File: src/rtl/sdram_arbit.sv
// SDRAM command arbiter: sequences init, auto-refresh, write and read sequencers
// onto a single SDRAM command bus, with a free-running refresh-interval timer.
module sdram_arbit #(
  parameter logic [9:0] REF_CYC = 10'd749,
  parameter logic [3:0] NOP     = 4'b0111
) (
  input  logic        sclk,
  input  logic        s_rst,
  input  logic        init_end,
  input  logic        wr_req,
  input  logic        rd_req,
  input  logic        ref_end,
  input  logic        flag_wr_end,
  input  logic        flag_rd_end,
  input  logic [3:0]  init_cmd,
  input  logic [3:0]  ref_cmd,
  input  logic [3:0]  wr_cmd,
  input  logic [3:0]  rd_cmd,
  input  logic [11:0] init_addr,
  input  logic [11:0] ref_addr,
  input  logic [11:0] wr_addr,
  input  logic [11:0] rd_addr,
  input  logic [1:0]  wr_bank,
  input  logic [1:0]  rd_bank,
  output logic [4:0]  state,
  output logic        ref_en,
  output logic        wr_en,
  output logic        rd_en,
  output logic        ref_req,
  output logic [3:0]  sdram_cmd,
  output logic [11:0] sdram_addr,
  output logic [1:0]  sdram_bank
);

  typedef enum logic [4:0] {
    AREF  = 5'b00000,
    IDLE  = 5'b00001,
    INIT  = 5'b00010,
    WRITE = 5'b00100,
    READ  = 5'b01000
  } state_t;

  state_t      state_r;
  logic        ref_en_r;
  logic        wr_en_r;
  logic        rd_en_r;
  logic        ref_req_r;
  logic [9:0]  cnt_r;
  logic        ref_grant_s;
  logic        cnt_wrap_s;
  logic [3:0]  cmd_s;
  logic [11:0] addr_s;
  logic [1:0]  bank_s;

  // Refresh is granted on the same edge that clears its request flag.
  assign ref_grant_s = (state_r == IDLE) && ref_req_r;
  assign cnt_wrap_s  = init_end && (cnt_r == REF_CYC);

  // Arbiter FSM with registered one-cycle grant pulses; bursts are never preempted.
  always_ff @(posedge sclk) begin
    if (s_rst) begin
      state_r  <= INIT;
      ref_en_r <= 1'b0;
      wr_en_r  <= 1'b0;
      rd_en_r  <= 1'b0;
    end else begin
      ref_en_r <= 1'b0;
      wr_en_r  <= 1'b0;
      rd_en_r  <= 1'b0;
      case (state_r)
        INIT: begin
          if (init_end) state_r <= IDLE;
        end
        IDLE: begin
          if (ref_req_r) begin
            state_r  <= AREF;
            ref_en_r <= 1'b1;
          end else if (wr_req) begin
            state_r <= WRITE;
            wr_en_r <= 1'b1;
          end else if (rd_req) begin
            state_r <= READ;
            rd_en_r <= 1'b1;
          end
        end
        AREF: begin
          if (ref_end) state_r <= IDLE;
        end
        WRITE: begin
          if (flag_wr_end) state_r <= IDLE;
        end
        READ: begin
          if (flag_rd_end) state_r <= IDLE;
        end
        default: state_r <= IDLE;
      endcase
    end
  end

  // Refresh interval timer, idle until initialization has completed.
  always_ff @(posedge sclk) begin
    if (s_rst) begin
      cnt_r <= 10'd0;
    end else if (!init_end) begin
      cnt_r <= 10'd0;
    end else if (cnt_wrap_s) begin
      cnt_r <= 10'd0;
    end else begin
      cnt_r <= cnt_r + 10'd1;
    end
  end

  // Refresh-due flag: a wrap sets it (winning over a same-cycle grant), a grant clears it.
  always_ff @(posedge sclk) begin
    if (s_rst) begin
      ref_req_r <= 1'b0;
    end else if (cnt_wrap_s) begin
      ref_req_r <= 1'b1;
    end else if (ref_grant_s) begin
      ref_req_r <= 1'b0;
    end else begin
      ref_req_r <= ref_req_r;
    end
  end

  // Command bus mux follows the current owner; unknown states drive NOP.
  always_comb begin
    cmd_s  = NOP;
    addr_s = 12'h000;
    bank_s = 2'b00;
    case (state_r)
      INIT: begin
        cmd_s  = init_cmd;
        addr_s = init_addr;
      end
      AREF: begin
        cmd_s  = ref_cmd;
        addr_s = ref_addr;
      end
      WRITE: begin
        cmd_s  = wr_cmd;
        addr_s = wr_addr;
        bank_s = wr_bank;
      end
      READ: begin
        cmd_s  = rd_cmd;
        addr_s = rd_addr;
        bank_s = rd_bank;
      end
      default: begin
        cmd_s  = NOP;
        addr_s = 12'h000;
        bank_s = 2'b00;
      end
    endcase
  end

  assign state      = state_r;
  assign ref_en     = ref_en_r;
  assign wr_en      = wr_en_r;
  assign rd_en      = rd_en_r;
  assign ref_req    = ref_req_r;
  assign sdram_cmd  = cmd_s;
  assign sdram_addr = addr_s;
  assign sdram_bank = bank_s;

endmodule

File: config.mk
export PLATFORM = asap7
export DESIGN_NAME = sdram_arbit
export DESIGN_NICKNAME = d
export VERILOG_FILES = /design/src/rtl/sdram_arbit.sv
export SDC_FILE = /design/constraint.sdc
export NUM_CORES = 1
export LEC_CHECK = 0
export ABC_AREA = 1
export BUFFER_PORTS_ARGS = -buffer_cell BUFx2_ASAP7_75t_R
export CORE_MARGIN = 2
export CORE_UTILIZATION = 45
export CORNER = BC
export DETAILED_ROUTE_END_ITERATION = 10
export PLACE_DENSITY = 0.86
export SLEW_MARGIN = 20
export SYNTH_ARGS = -nofsm -noshare
export SYNTH_HDL_FRONTEND = slang
export SYNTH_SLANG_ARGS = --single-unit
File: constraint.sdc
# times in ps, capacitances in fF
create_clock -name sclk -period 250 [get_ports sclk]
set_input_delay 50 -clock sclk [delete_from_list [all_inputs] [get_ports sclk]]
set_output_delay 50 -clock sclk [all_outputs]
set_load 5 [all_outputs]
==> impl_metrics.env, run 1 <==
export IMPL_status="finished, final reports clean"
export IMPL_grt_first_pass_wirelength_mm=1.09
export IMPL_synth_commonest_cells="AOI22x1, NAND2x1, INVx1"
export IMPL_firstDrtPassIters=2
export IMPL_synth_area_leaders="DFFHQNx1, AOI22x1, NAND2x1, NOR2x1, NAND3x1"
export IMPL_grt_max_degree=13
export IMPL_synth_distinct_cells=27
export IMPL_slew_headroom_pct=83.3
export IMPL_crit_top_cell="BUFx6f"
export IMPL_required_ps=200
export IMPL_place_area_um2=31.5
export IMPL_die_area_um2=124
export IMPL_crit_buf_inv=3
export IMPL_io_pins=103
export IMPL_cts_sinks=18
export IMPL_grt_usage_pct=6.93
export IMPL_p_total_uw=433
export IMPL_final_instance_count_excl_fill=354
export IMPL_async_reset_ff_share_pct=0
export IMPL_row_count=25
export IMPL_setup_violations=0
export IMPL_start_util_pct=48.2
export IMPL_holdWs_ps=23.1
export IMPL_leakagePower_nw=22.8
export IMPL_cap_violations=0
export IMPL_clkLatencyLatePin_ps=34
export IMPL_postRouteAntennaNets=0
export IMPL_design_area_um2=34.2
export IMPL_slew_viol_final=0
export IMPL_rsz0062_at_grt="yes"
export IMPL_post_dp_hpwl_um=597
export IMPL_cts_buffer_depth=2
export IMPL_ys_seq_area_share_pct=22.8
export IMPL_period_minus_slack_ps=247
export IMPL_cts_root_buf="BUFx2"
export IMPL_synth_warnings=1
export IMPL_route_detailed_drc=0
export IMPL_die_x_um=11.2
export IMPL_grt_pass1_vias=2124
export IMPL_syn_area_um2=23.0
export IMPL_core_area_um2=47.7
export IMPL_area_delta_synth_final_pct=48.7
export IMPL_wl_per_cell_um=2.05
export IMPL_end_kind="primary output"
export IMPL_syn_area_per_cell_um2=0.125
export IMPL_cp_top_family="flip-flops"
export IMPL_fin_util_pct=71.7
export IMPL_hp_start="s_rst"
export IMPL_dp_cells=332
export IMPL_reg2reg_from="state[1]"
export IMPL_ctsHoldBuffers=0
export IMPL_die_h_um=11.2
export IMPL_wirelength_um=725
export IMPL_netlist_instances=184
export IMPL_tightest_slew_ps=53.3
export IMPL_cpMaxStageDelayCell="DFFHQNx2"
export IMPL_max_freq_mhz=4050
export IMPL_crit_chain="NAND2x2 > BUFx6f > NOR2x2 > BUFx6f > AOI22x1 > NAND3x1 > BUFx3"
export IMPL_yosysTopAreaCell="DFFHQNx1"
export IMPL_detailedPlace_worstSlack_ps=12.1
export IMPL_clk_pin_slew_worst_paths_ps=23
export IMPL_synth_top_area_share_pct=22.8
export IMPL_grt_ovfl_total=0
export IMPL_synth_most_common_cell="AOI22x1"
export IMPL_power_density_mw_per_mm2=12700
export IMPL_layout_nets=382
export IMPL_tns_ps=0
export IMPL_syn_nets=260
export IMPL_setup_ws_ps=2.98
export IMPL_slowest_delay_ps=56
export IMPL_cp_max_fo=7
export IMPL_ir_drop_uv=2670
export IMPL_htreeDepth=1
export IMPL_startpoint="state[1]"
export IMPL_worstPathArrival_ps=197
export IMPL_diodes=0
export IMPL_worst_clock_skew_ps=2.80
export IMPL_first_iter_violations=14
export IMPL_cts_buffers=3
export IMPL_min_path_type="input port to flop"
export IMPL_period_share_pct=98.8
export IMPL_start_kind="flop"
export IMPL_ys_dominant_reg_cell="DFFHQNx1"
export IMPL_io_buffer_count=101
export IMPL_cts_tree="done"
export IMPL_dr_total_vias=2211
export IMPL_hold_viol_final=0
export IMPL_gp_congestion=0.544
export IMPL_ys_seq_elements=18
export IMPL_via_per_inst=6.25
export IMPL_critPathKind="flop to primary output"
export IMPL_final_layout_size_suffix_gt1_share_pct=50.7
## placed cells by master, fill, tap and decap left out, types with 5 or more instances in the layout
master	Yosys	final
BUFx2	1	86
AOI22x1	32	32
BUFx3	2	30
NAND2x1	27	27
INVx1	21	21
NOR2x1	19	19
DFFHQNx1	18	14
NAND3x1	10	10
BUFx6f	1	9
AOI21x1	7	7
OAI21x1	6	6
AND2x2	5	5
## registers in the layout, indices dropped and copies added (netlist names)
signal   flops
rd_en        1
cnt_r       10
wr_en        1
ref_req      1
ref_en       1
state        4
## logic make-up (layout without fill, tap and decap cells)
kind of cell | count (synthesis) | in the layout | share of synthesized area (%)
DFF | 18 | 18 | 22.8
buffers and inverters | 31 | 151 | 7.73
other | 1 | 1 | 0.190
and+or+nand+nor | 80 | 80 | 37.1
xor gates and xnor gates | 5 | 5 | 3.49
AOI/OAI and AO/OA | 49 | 49 | 28.7
## per-layer routing
layer | vias up | global-route usage (%) | wire length [um]
M2 | 1109 | 13.2 | 233
M4 | 67 | 3.70 | 99
M3 | 168 | 12.6 | 310
M7 | - | 0 | 0
M6 | 0 | 0 | 0
M5 | 0 | 4.70 | 82
M1 | 867 | - | -
## worst register-to-register path, stage delays in order, from the launching register on
cell and delay, ps:
DFFHQNx2 56, NAND2x2 18, BUFx6f 18, NOR2x2 11, BUFx6f 18, BUFx3 14, NAND2x1 8, NAND2x1 8
NOR2x1 12, NAND2x1 9, AOI21x1 9
## final timing paths
path / slack [ps] / endpoint / depth (start not counted)
hold / removal: 23 / ref_req / 2
setup / recovery: 3 / sdram_cmd[0] / 7
setup reg to reg: 60 / state[0] / 10
hold reg to reg: 46 / cnt_r[9] / 2
## final cells by class
class	instances	area [um^2]
Tap cell	50	1.46
Sequential cell	18	5.31
Inverter	25	1.15
Tie cell	1	0.0437
Timing Repair Buffer	123	10.1
Fill cell	238	13.5
Multi-Input combinational cell	134	15.9
Clock buffer	3	0.219
## timing repair
item                                    in CTS  in global routing
pin swaps                                    5                 17
cloned                                       0                  2
resized for setup                           10                 23
setup buffers                               14                  3
endpoints found under the setup margin      18                 18
## power breakdown
group / total (mW) / switching [mW] / internal (mW)
Clock: 0.0509 / 0.0345 / 0.0165
Combinational: 0.262 / 0.148 / 0.114
Sequential: 0.120 / 0.00642 / 0.114
Total: 0.433 / 0.189 / 0.244
(Power assumes the default switching activity.)
==> run 2, diff against run 1 <==
ABC_AREA = 0   (was 1)
CORE_UTILIZATION = 42   (was 45)
PLACE_DENSITY = 0.87   (was 0.86)
==> impl_metrics.env, run 2 <==
export IMPL_syn_nets=215
export IMPL_m3_length_um=278
export IMPL_m2_length_um=255
export IMPL_cts_buffer_depth=2
export IMPL_slew_viol_final=0
export IMPL_largest_register_ffs=10
export IMPL_netlist_instances=139
export IMPL_grt_usage_pct=7.18
export IMPL_grt_pass1_vias=1920
export IMPL_crit_top_cell="BUFx6f"
export IMPL_end_kind="primary output"
export IMPL_clkLatencyLatePin_ps=33
export IMPL_period_minus_slack_ps=248
export IMPL_hold_viol_final=0
export IMPL_tns_ps=0
export IMPL_synth_area_leaders="DFFHQNx1, AO222x2, AO21x1, AND3x1, AO221x1"
export IMPL_async_reset_ff_share_pct=0
export IMPL_required_ps=200
export IMPL_r2r_cells=4
export IMPL_start_kind="flop"
export IMPL_ys_seq_area_share_pct=29.6
export IMPL_reg2reg_setup_slack_ps=70
export IMPL_crit_chain="BUFx6f > BUFx6f > AND4x2 > AO222x2 > AO21x1 > BUFx3"
export IMPL_period_share_pct=99.0
export IMPL_status="finished, final reports clean"
export IMPL_cap_violations=0
export IMPL_min_path_type="input port to flop"
export IMPL_detailedPlace_worstSlack_ps=22.9
export IMPL_wl_m4_um=109
export IMPL_wirelength_um=693
export IMPL_firstDrtPassIters=4
export IMPL_synth_distinct_cells=35
export IMPL_cp_max_fo=5
export IMPL_post_dp_hpwl_um=533
export IMPL_hold_path_endpoint="ref_req"
export IMPL_slowest_delay_ps=52
export IMPL_first_iter_violations=86
export IMPL_cts_root_buf="BUFx2"
export IMPL_critPathKind="flop to primary output"
export IMPL_hold_path_cell_count=2
export IMPL_setup_ws_ps=2.43
export IMPL_layout_commonest_cell="BUFx2"
export IMPL_cpMaxStageDelayCell="DFFHQNx2"
export IMPL_synth_commonest_cells="DFFHQNx1, INVx1, AO21x1, AO222x2, AND3x1"
export IMPL_reg2reg_to="cnt_r[9]"
export IMPL_tightest_slew_ps=43.8
export IMPL_synth_warnings=1
export IMPL_worstPathArrival_ps=198
export IMPL_synth_most_common_cell="DFFHQNx1"
export IMPL_syn_area_per_cell_um2=0.128
export IMPL_io_buffer_count=101
export IMPL_wl_per_cell_um=2.31
export IMPL_die_h_um=10.5
export IMPL_regMostFlops="cnt_r"
export IMPL_start_util_pct=44.5
export IMPL_row_count=23
export IMPL_worst_clock_skew_ps=2.29
export IMPL_layout_common_cells="BUFx2, BUFx3, INVx1, DFFHQNx1"
export IMPL_grt_max_degree=17
export IMPL_core_area_um2=39.9
export IMPL_die_x_um=10.5
export IMPL_p_total_uw=376
export IMPL_layout_nets=331
export IMPL_holdWs_ps=24.9
export IMPL_grt_ovfl_total=0
export IMPL_power_density_mw_per_mm2=13200
export IMPL_synth_top_area_share_pct=29.6
export IMPL_slew_headroom_pct=86.3
export IMPL_die_area_um2=110
export IMPL_area_delta_synth_final_pct=60.8
export IMPL_ir_drop_uv=3300
export IMPL_final_layout_size_suffix_gt1_share_pct=64.2
export IMPL_clk_pin_slew_worst_paths_ps=23
export IMPL_yosysTopAreaCell="DFFHQNx1"
export IMPL_leakagePower_nw=18.2
export IMPL_grt_first_pass_wirelength_mm=1.02
export IMPL_setup_violations=0
export IMPL_cts_tree="done"
export IMPL_htreeDepth=1
export IMPL_rsz0062_at_grt="yes"
export IMPL_io_pins=103
export IMPL_postRouteAntennaNets=0
export IMPL_hp_start="s_rst"
export IMPL_syn_area_um2=17.8
export IMPL_ctsHoldBuffers=0
export IMPL_cts_buffers=3
export IMPL_route_detailed_drc=0
export IMPL_cts_sinks=18
export IMPL_reg2reg_from="cnt_r[0]"
export IMPL_diodes=0
export IMPL_max_freq_mhz=4040
export IMPL_fin_util_pct=71.6
export IMPL_via_per_inst=6.99
export IMPL_gp_congestion=0.593
export IMPL_ys_dominant_reg_cell="DFFHQNx1"
export IMPL_dr_total_vias=2098
export IMPL_ys_seq_elements=18
-- run 2: final cells by class --
| class | count | area (um^2) |
|---|---|---|
| timing repair buffer | 115 | 9.13 |
| clock buffer | 4 | 0.335 |
| tie | 1 | 0.0437 |
| sequential | 18 | 5.29 |
| fill | 188 | 11.3 |
| multi-input combinational | 99 | 11.6 |
| tap | 46 | 1.34 |
| inverter | 17 | 0.802 |
-- run 2: logic make-up (layout without fill, tap and decap cells) --
group,Yosys count,after routing,share of synthesized area (%)
and+or+nand+nor,48,53,26.8
AOI/OAI and AO/OA,43,43,32.3
buffers and inverters,26,136,8.37
DFF,18,18,29.6
xor gates and xnor gates,2,2,1.89
adders and majority gates,1,1,0.739
other,1,1,0.246
-- run 2: through the flow --
stage / instance area (um^2) / std cells
after floorplan: 17.8 / 139
after global placement: 25.9 / 279
after detailed placement: 25.9 / 279
after CTS: 28.4 / 300
after global routing: 28.6 / 300
final: 28.6 / 300
-- run 2: worst max path at each step --
stage / startpoint / to / slack, ps / cells after the start
4_1_cts: state[3] / sdram_addr[6] / -0.4 / 6
2_1_floorplan: state[1] / sdram_addr[10] / 24 / 5
6_report: state[1] / sdram_addr[11] / 2 / 6
5_1_grt: state[1] / sdram_addr[0] / -2 / 6
3_5_place_dp: state[0] / sdram_cmd[2] / 23 / 4
3_3_place_gp: state[0] / sdram_cmd[1] / 24 / 4
-- run 2: what timing repair did --
action	CTS	global route
setup endpoints to repair	18	16
gates cloned	5	0
pin swaps	3	8
setup buffers	12	1
gates resized for setup	18	12
-- run 2: where the power goes --
group          leakage, nW  internal [mW]  switching [mW]  total (mW)
registers             3.05          0.113         0.00408       0.117
logic                 15.0          0.104          0.0947       0.199
clock network        0.217         0.0259          0.0341      0.0600
total                 18.2          0.243           0.133       0.376
-- run 2: metal layers --
metal	part of all wire [%]	up-vias	global-route usage, %
M1	-	784	-
M2	37	1046	15.7
M3	40	216	12.7
M4	16	52	3.32
M5	7.4	0	3.30
M6	0	0	0.224
M7	0	-	0.106
-- run 2: critical path: cells and delay by family (launching register included) --
kind / cells / cell delay [ps]
flip-flops: 1 / 52
AO/OA/AOI/OAI: 2 / 49
AND/OR/NAND/NOR: 1 / 16
buffers and inverters: 3 / 46
==> run 3, diff against run 2 <==
MAX_ROUTING_LAYER = M5   (was not set)
RECOVER_POWER = 25   (was not set)
==> impl_metrics.env, run 3 (synthesized netlist as in run 2, its figures left out) <==
export IMPL_status="finished, final reports clean"
export IMPL_slew_headroom_pct=85.9
export IMPL_end_kind="primary output"
export IMPL_leakagePower_nw=17.5
export IMPL_largest_register_ffs=10
export IMPL_io_buffer_count=101
export IMPL_regMostFlops="cnt_r"
export IMPL_critPathKind="flop to primary output"
export IMPL_worstPathArrival_ps=197
export IMPL_start_util_pct=44.5
export IMPL_reg2reg_from="cnt_r[0]"
export IMPL_hold_path_cell_count=2
export IMPL_htreeDepth=1
export IMPL_cts_buffer_depth=2
export IMPL_clk_pin_slew_worst_paths_ps=23
export IMPL_setup_ws_ps=3.23
export IMPL_seq_area_um2=5.29
export IMPL_multi_input_area_um2=11.6
export IMPL_grt_ovfl_total=0
export IMPL_layout_nets=327
export IMPL_required_ps=200
export IMPL_area_delta_synth_final_pct=57.2
export IMPL_diodes=0
export IMPL_power_density_mw_per_mm2=13100
export IMPL_hold_viol_final=0
export IMPL_grt_first_pass_wirelength_mm=1.04
export IMPL_rsz0062_at_grt="yes"
export IMPL_fin_util_pct=70.0
export IMPL_cts_tree="done"
export IMPL_core_area_um2=39.9
export IMPL_cpMaxStageDelayCell="DFFHQNx1"
export IMPL_via_per_inst=7.26
export IMPL_reg2reg_to="cnt_r[9]"
export IMPL_ctsHoldBuffers=0
export IMPL_dr_max_layer_used="M5"
export IMPL_crit_chain="BUFx3 > AND4x2 > AO221x1 > AO221x1 > BUFx3"
export IMPL_gp_congestion=0.668
export IMPL_cts_buffers=3
export IMPL_wirelength_um=709
export IMPL_row_count=23
export IMPL_grt_usage_pct=9.61
export IMPL_firstDrtPassIters=4
export IMPL_period_minus_slack_ps=247
export IMPL_m2_length_um=261
export IMPL_slowest_delay_ps=43
export IMPL_max_freq_mhz=4050
export IMPL_start_kind="flop"
export IMPL_grt_pass1_vias=1927
export IMPL_r2r_cells=4
export IMPL_n_fill_cell=211
export IMPL_postRouteAntennaNets=0
export IMPL_dr_total_vias=2150
export IMPL_die_area_um2=110
export IMPL_min_path_type="input port to flop"
export IMPL_cts_sinks=18
export IMPL_clkLatencyLatePin_ps=34
export IMPL_cts_root_buf="BUFx2"
export IMPL_reg2reg_setup_slack_ps=70
export IMPL_slew_viol_final=0
export IMPL_cap_violations=0
export IMPL_post_dp_hpwl_um=551
export IMPL_hp_start="s_rst"
export IMPL_wl_m4_um=113
export IMPL_first_iter_violations=68
export IMPL_m3_length_um=280
export IMPL_route_detailed_drc=0
export IMPL_cp_max_fo=12
export IMPL_die_h_um=10.5
export IMPL_final_layout_size_suffix_gt1_share_pct=63.2
export IMPL_hold_path_endpoint="ref_req"
export IMPL_grt_max_degree=17
export IMPL_period_share_pct=98.7
export IMPL_setup_violations=0
export IMPL_io_pins=103
export IMPL_worst_clock_skew_ps=2.62
export IMPL_layout_commonest_cell="BUFx2"
export IMPL_ir_drop_uv=3620
export IMPL_detailedPlace_worstSlack_ps=21.6
export IMPL_wl_per_cell_um=2.40
export IMPL_layout_common_cells="BUFx2, BUFx3, INVx1, DFFHQNx1"
export IMPL_die_x_um=10.5
export IMPL_tightest_slew_ps=45.1
run 3: routing by layer:
layer	global-route usage, %	vias to the layer above
M1	-	776
M2	16.1	1098
M3	13.1	228
M4	3.39	48
M5	3.56	0
M6	-	0
M7	-	-
run 3: power breakdown:
group          internal [mW]  leakage [nW]  switching (mW)
registers              0.113          3.05         0.00662
clock network         0.0259         0.217          0.0347
logic                 0.0960          14.2          0.0914
total                  0.234          17.5           0.133
run 3: area by class of cell:
cell class	count	area share, %
repair buffers	111	30.4
clock buffers	4	1.20
flip-flops and latches	18	19.0
multi-input cells	99	41.6
well taps	46	4.80
inverters	17	2.87
tie cells	1	0.157
run 3: critical path, delay by kind of cell (launching register included):
family / cells / cell delay, ps
AO/OA/AOI/OAI: 2 / 40
AND/OR/NAND/NOR: 1 / 38
flip-flops: 1 / 43
buffers and inverters: 2 / 40
run 3: worst max-delay path by stage:
stage | start | endpoint | cells past startpoint
finish | state[2] | sdram_cmd[0] | 5
global route | state[1] | sdram_cmd[2] | 6
CTS | state[3] | sdram_addr[11] | 6
detailed placement | state[0] | sdram_cmd[2] | 4
global placement | state[0] | sdram_cmd[1] | 4
floorplan | state[1] | sdram_addr[10] | 5
run 3: timing repair:
| action | 4_1_cts | 5_1_grt |
|---|---|---|
| gates cloned | 5 | 0 |
| pin swaps | 2 | 5 |
| resized for setup | 11 | 11 |
| setup buffers | 5 | 3 |
| endpoints found under the setup margin | 18 | 16 |
run 3: metrics by stage:
step	total power, mW	instance area [um^2]	TNS (ps)	std cells	hold WS [ps]
detailed placement	0.290	25.9	0	279	47.7
global route	0.377	27.9	-3.30	296	22.3
floorplan	0.235	17.8	0	139	44.7
CTS	0.360	27.5	-1.04	293	23.7
finish	0.367	27.9	0	296	24.5
global placement	0.288	25.9	0	279	47.6
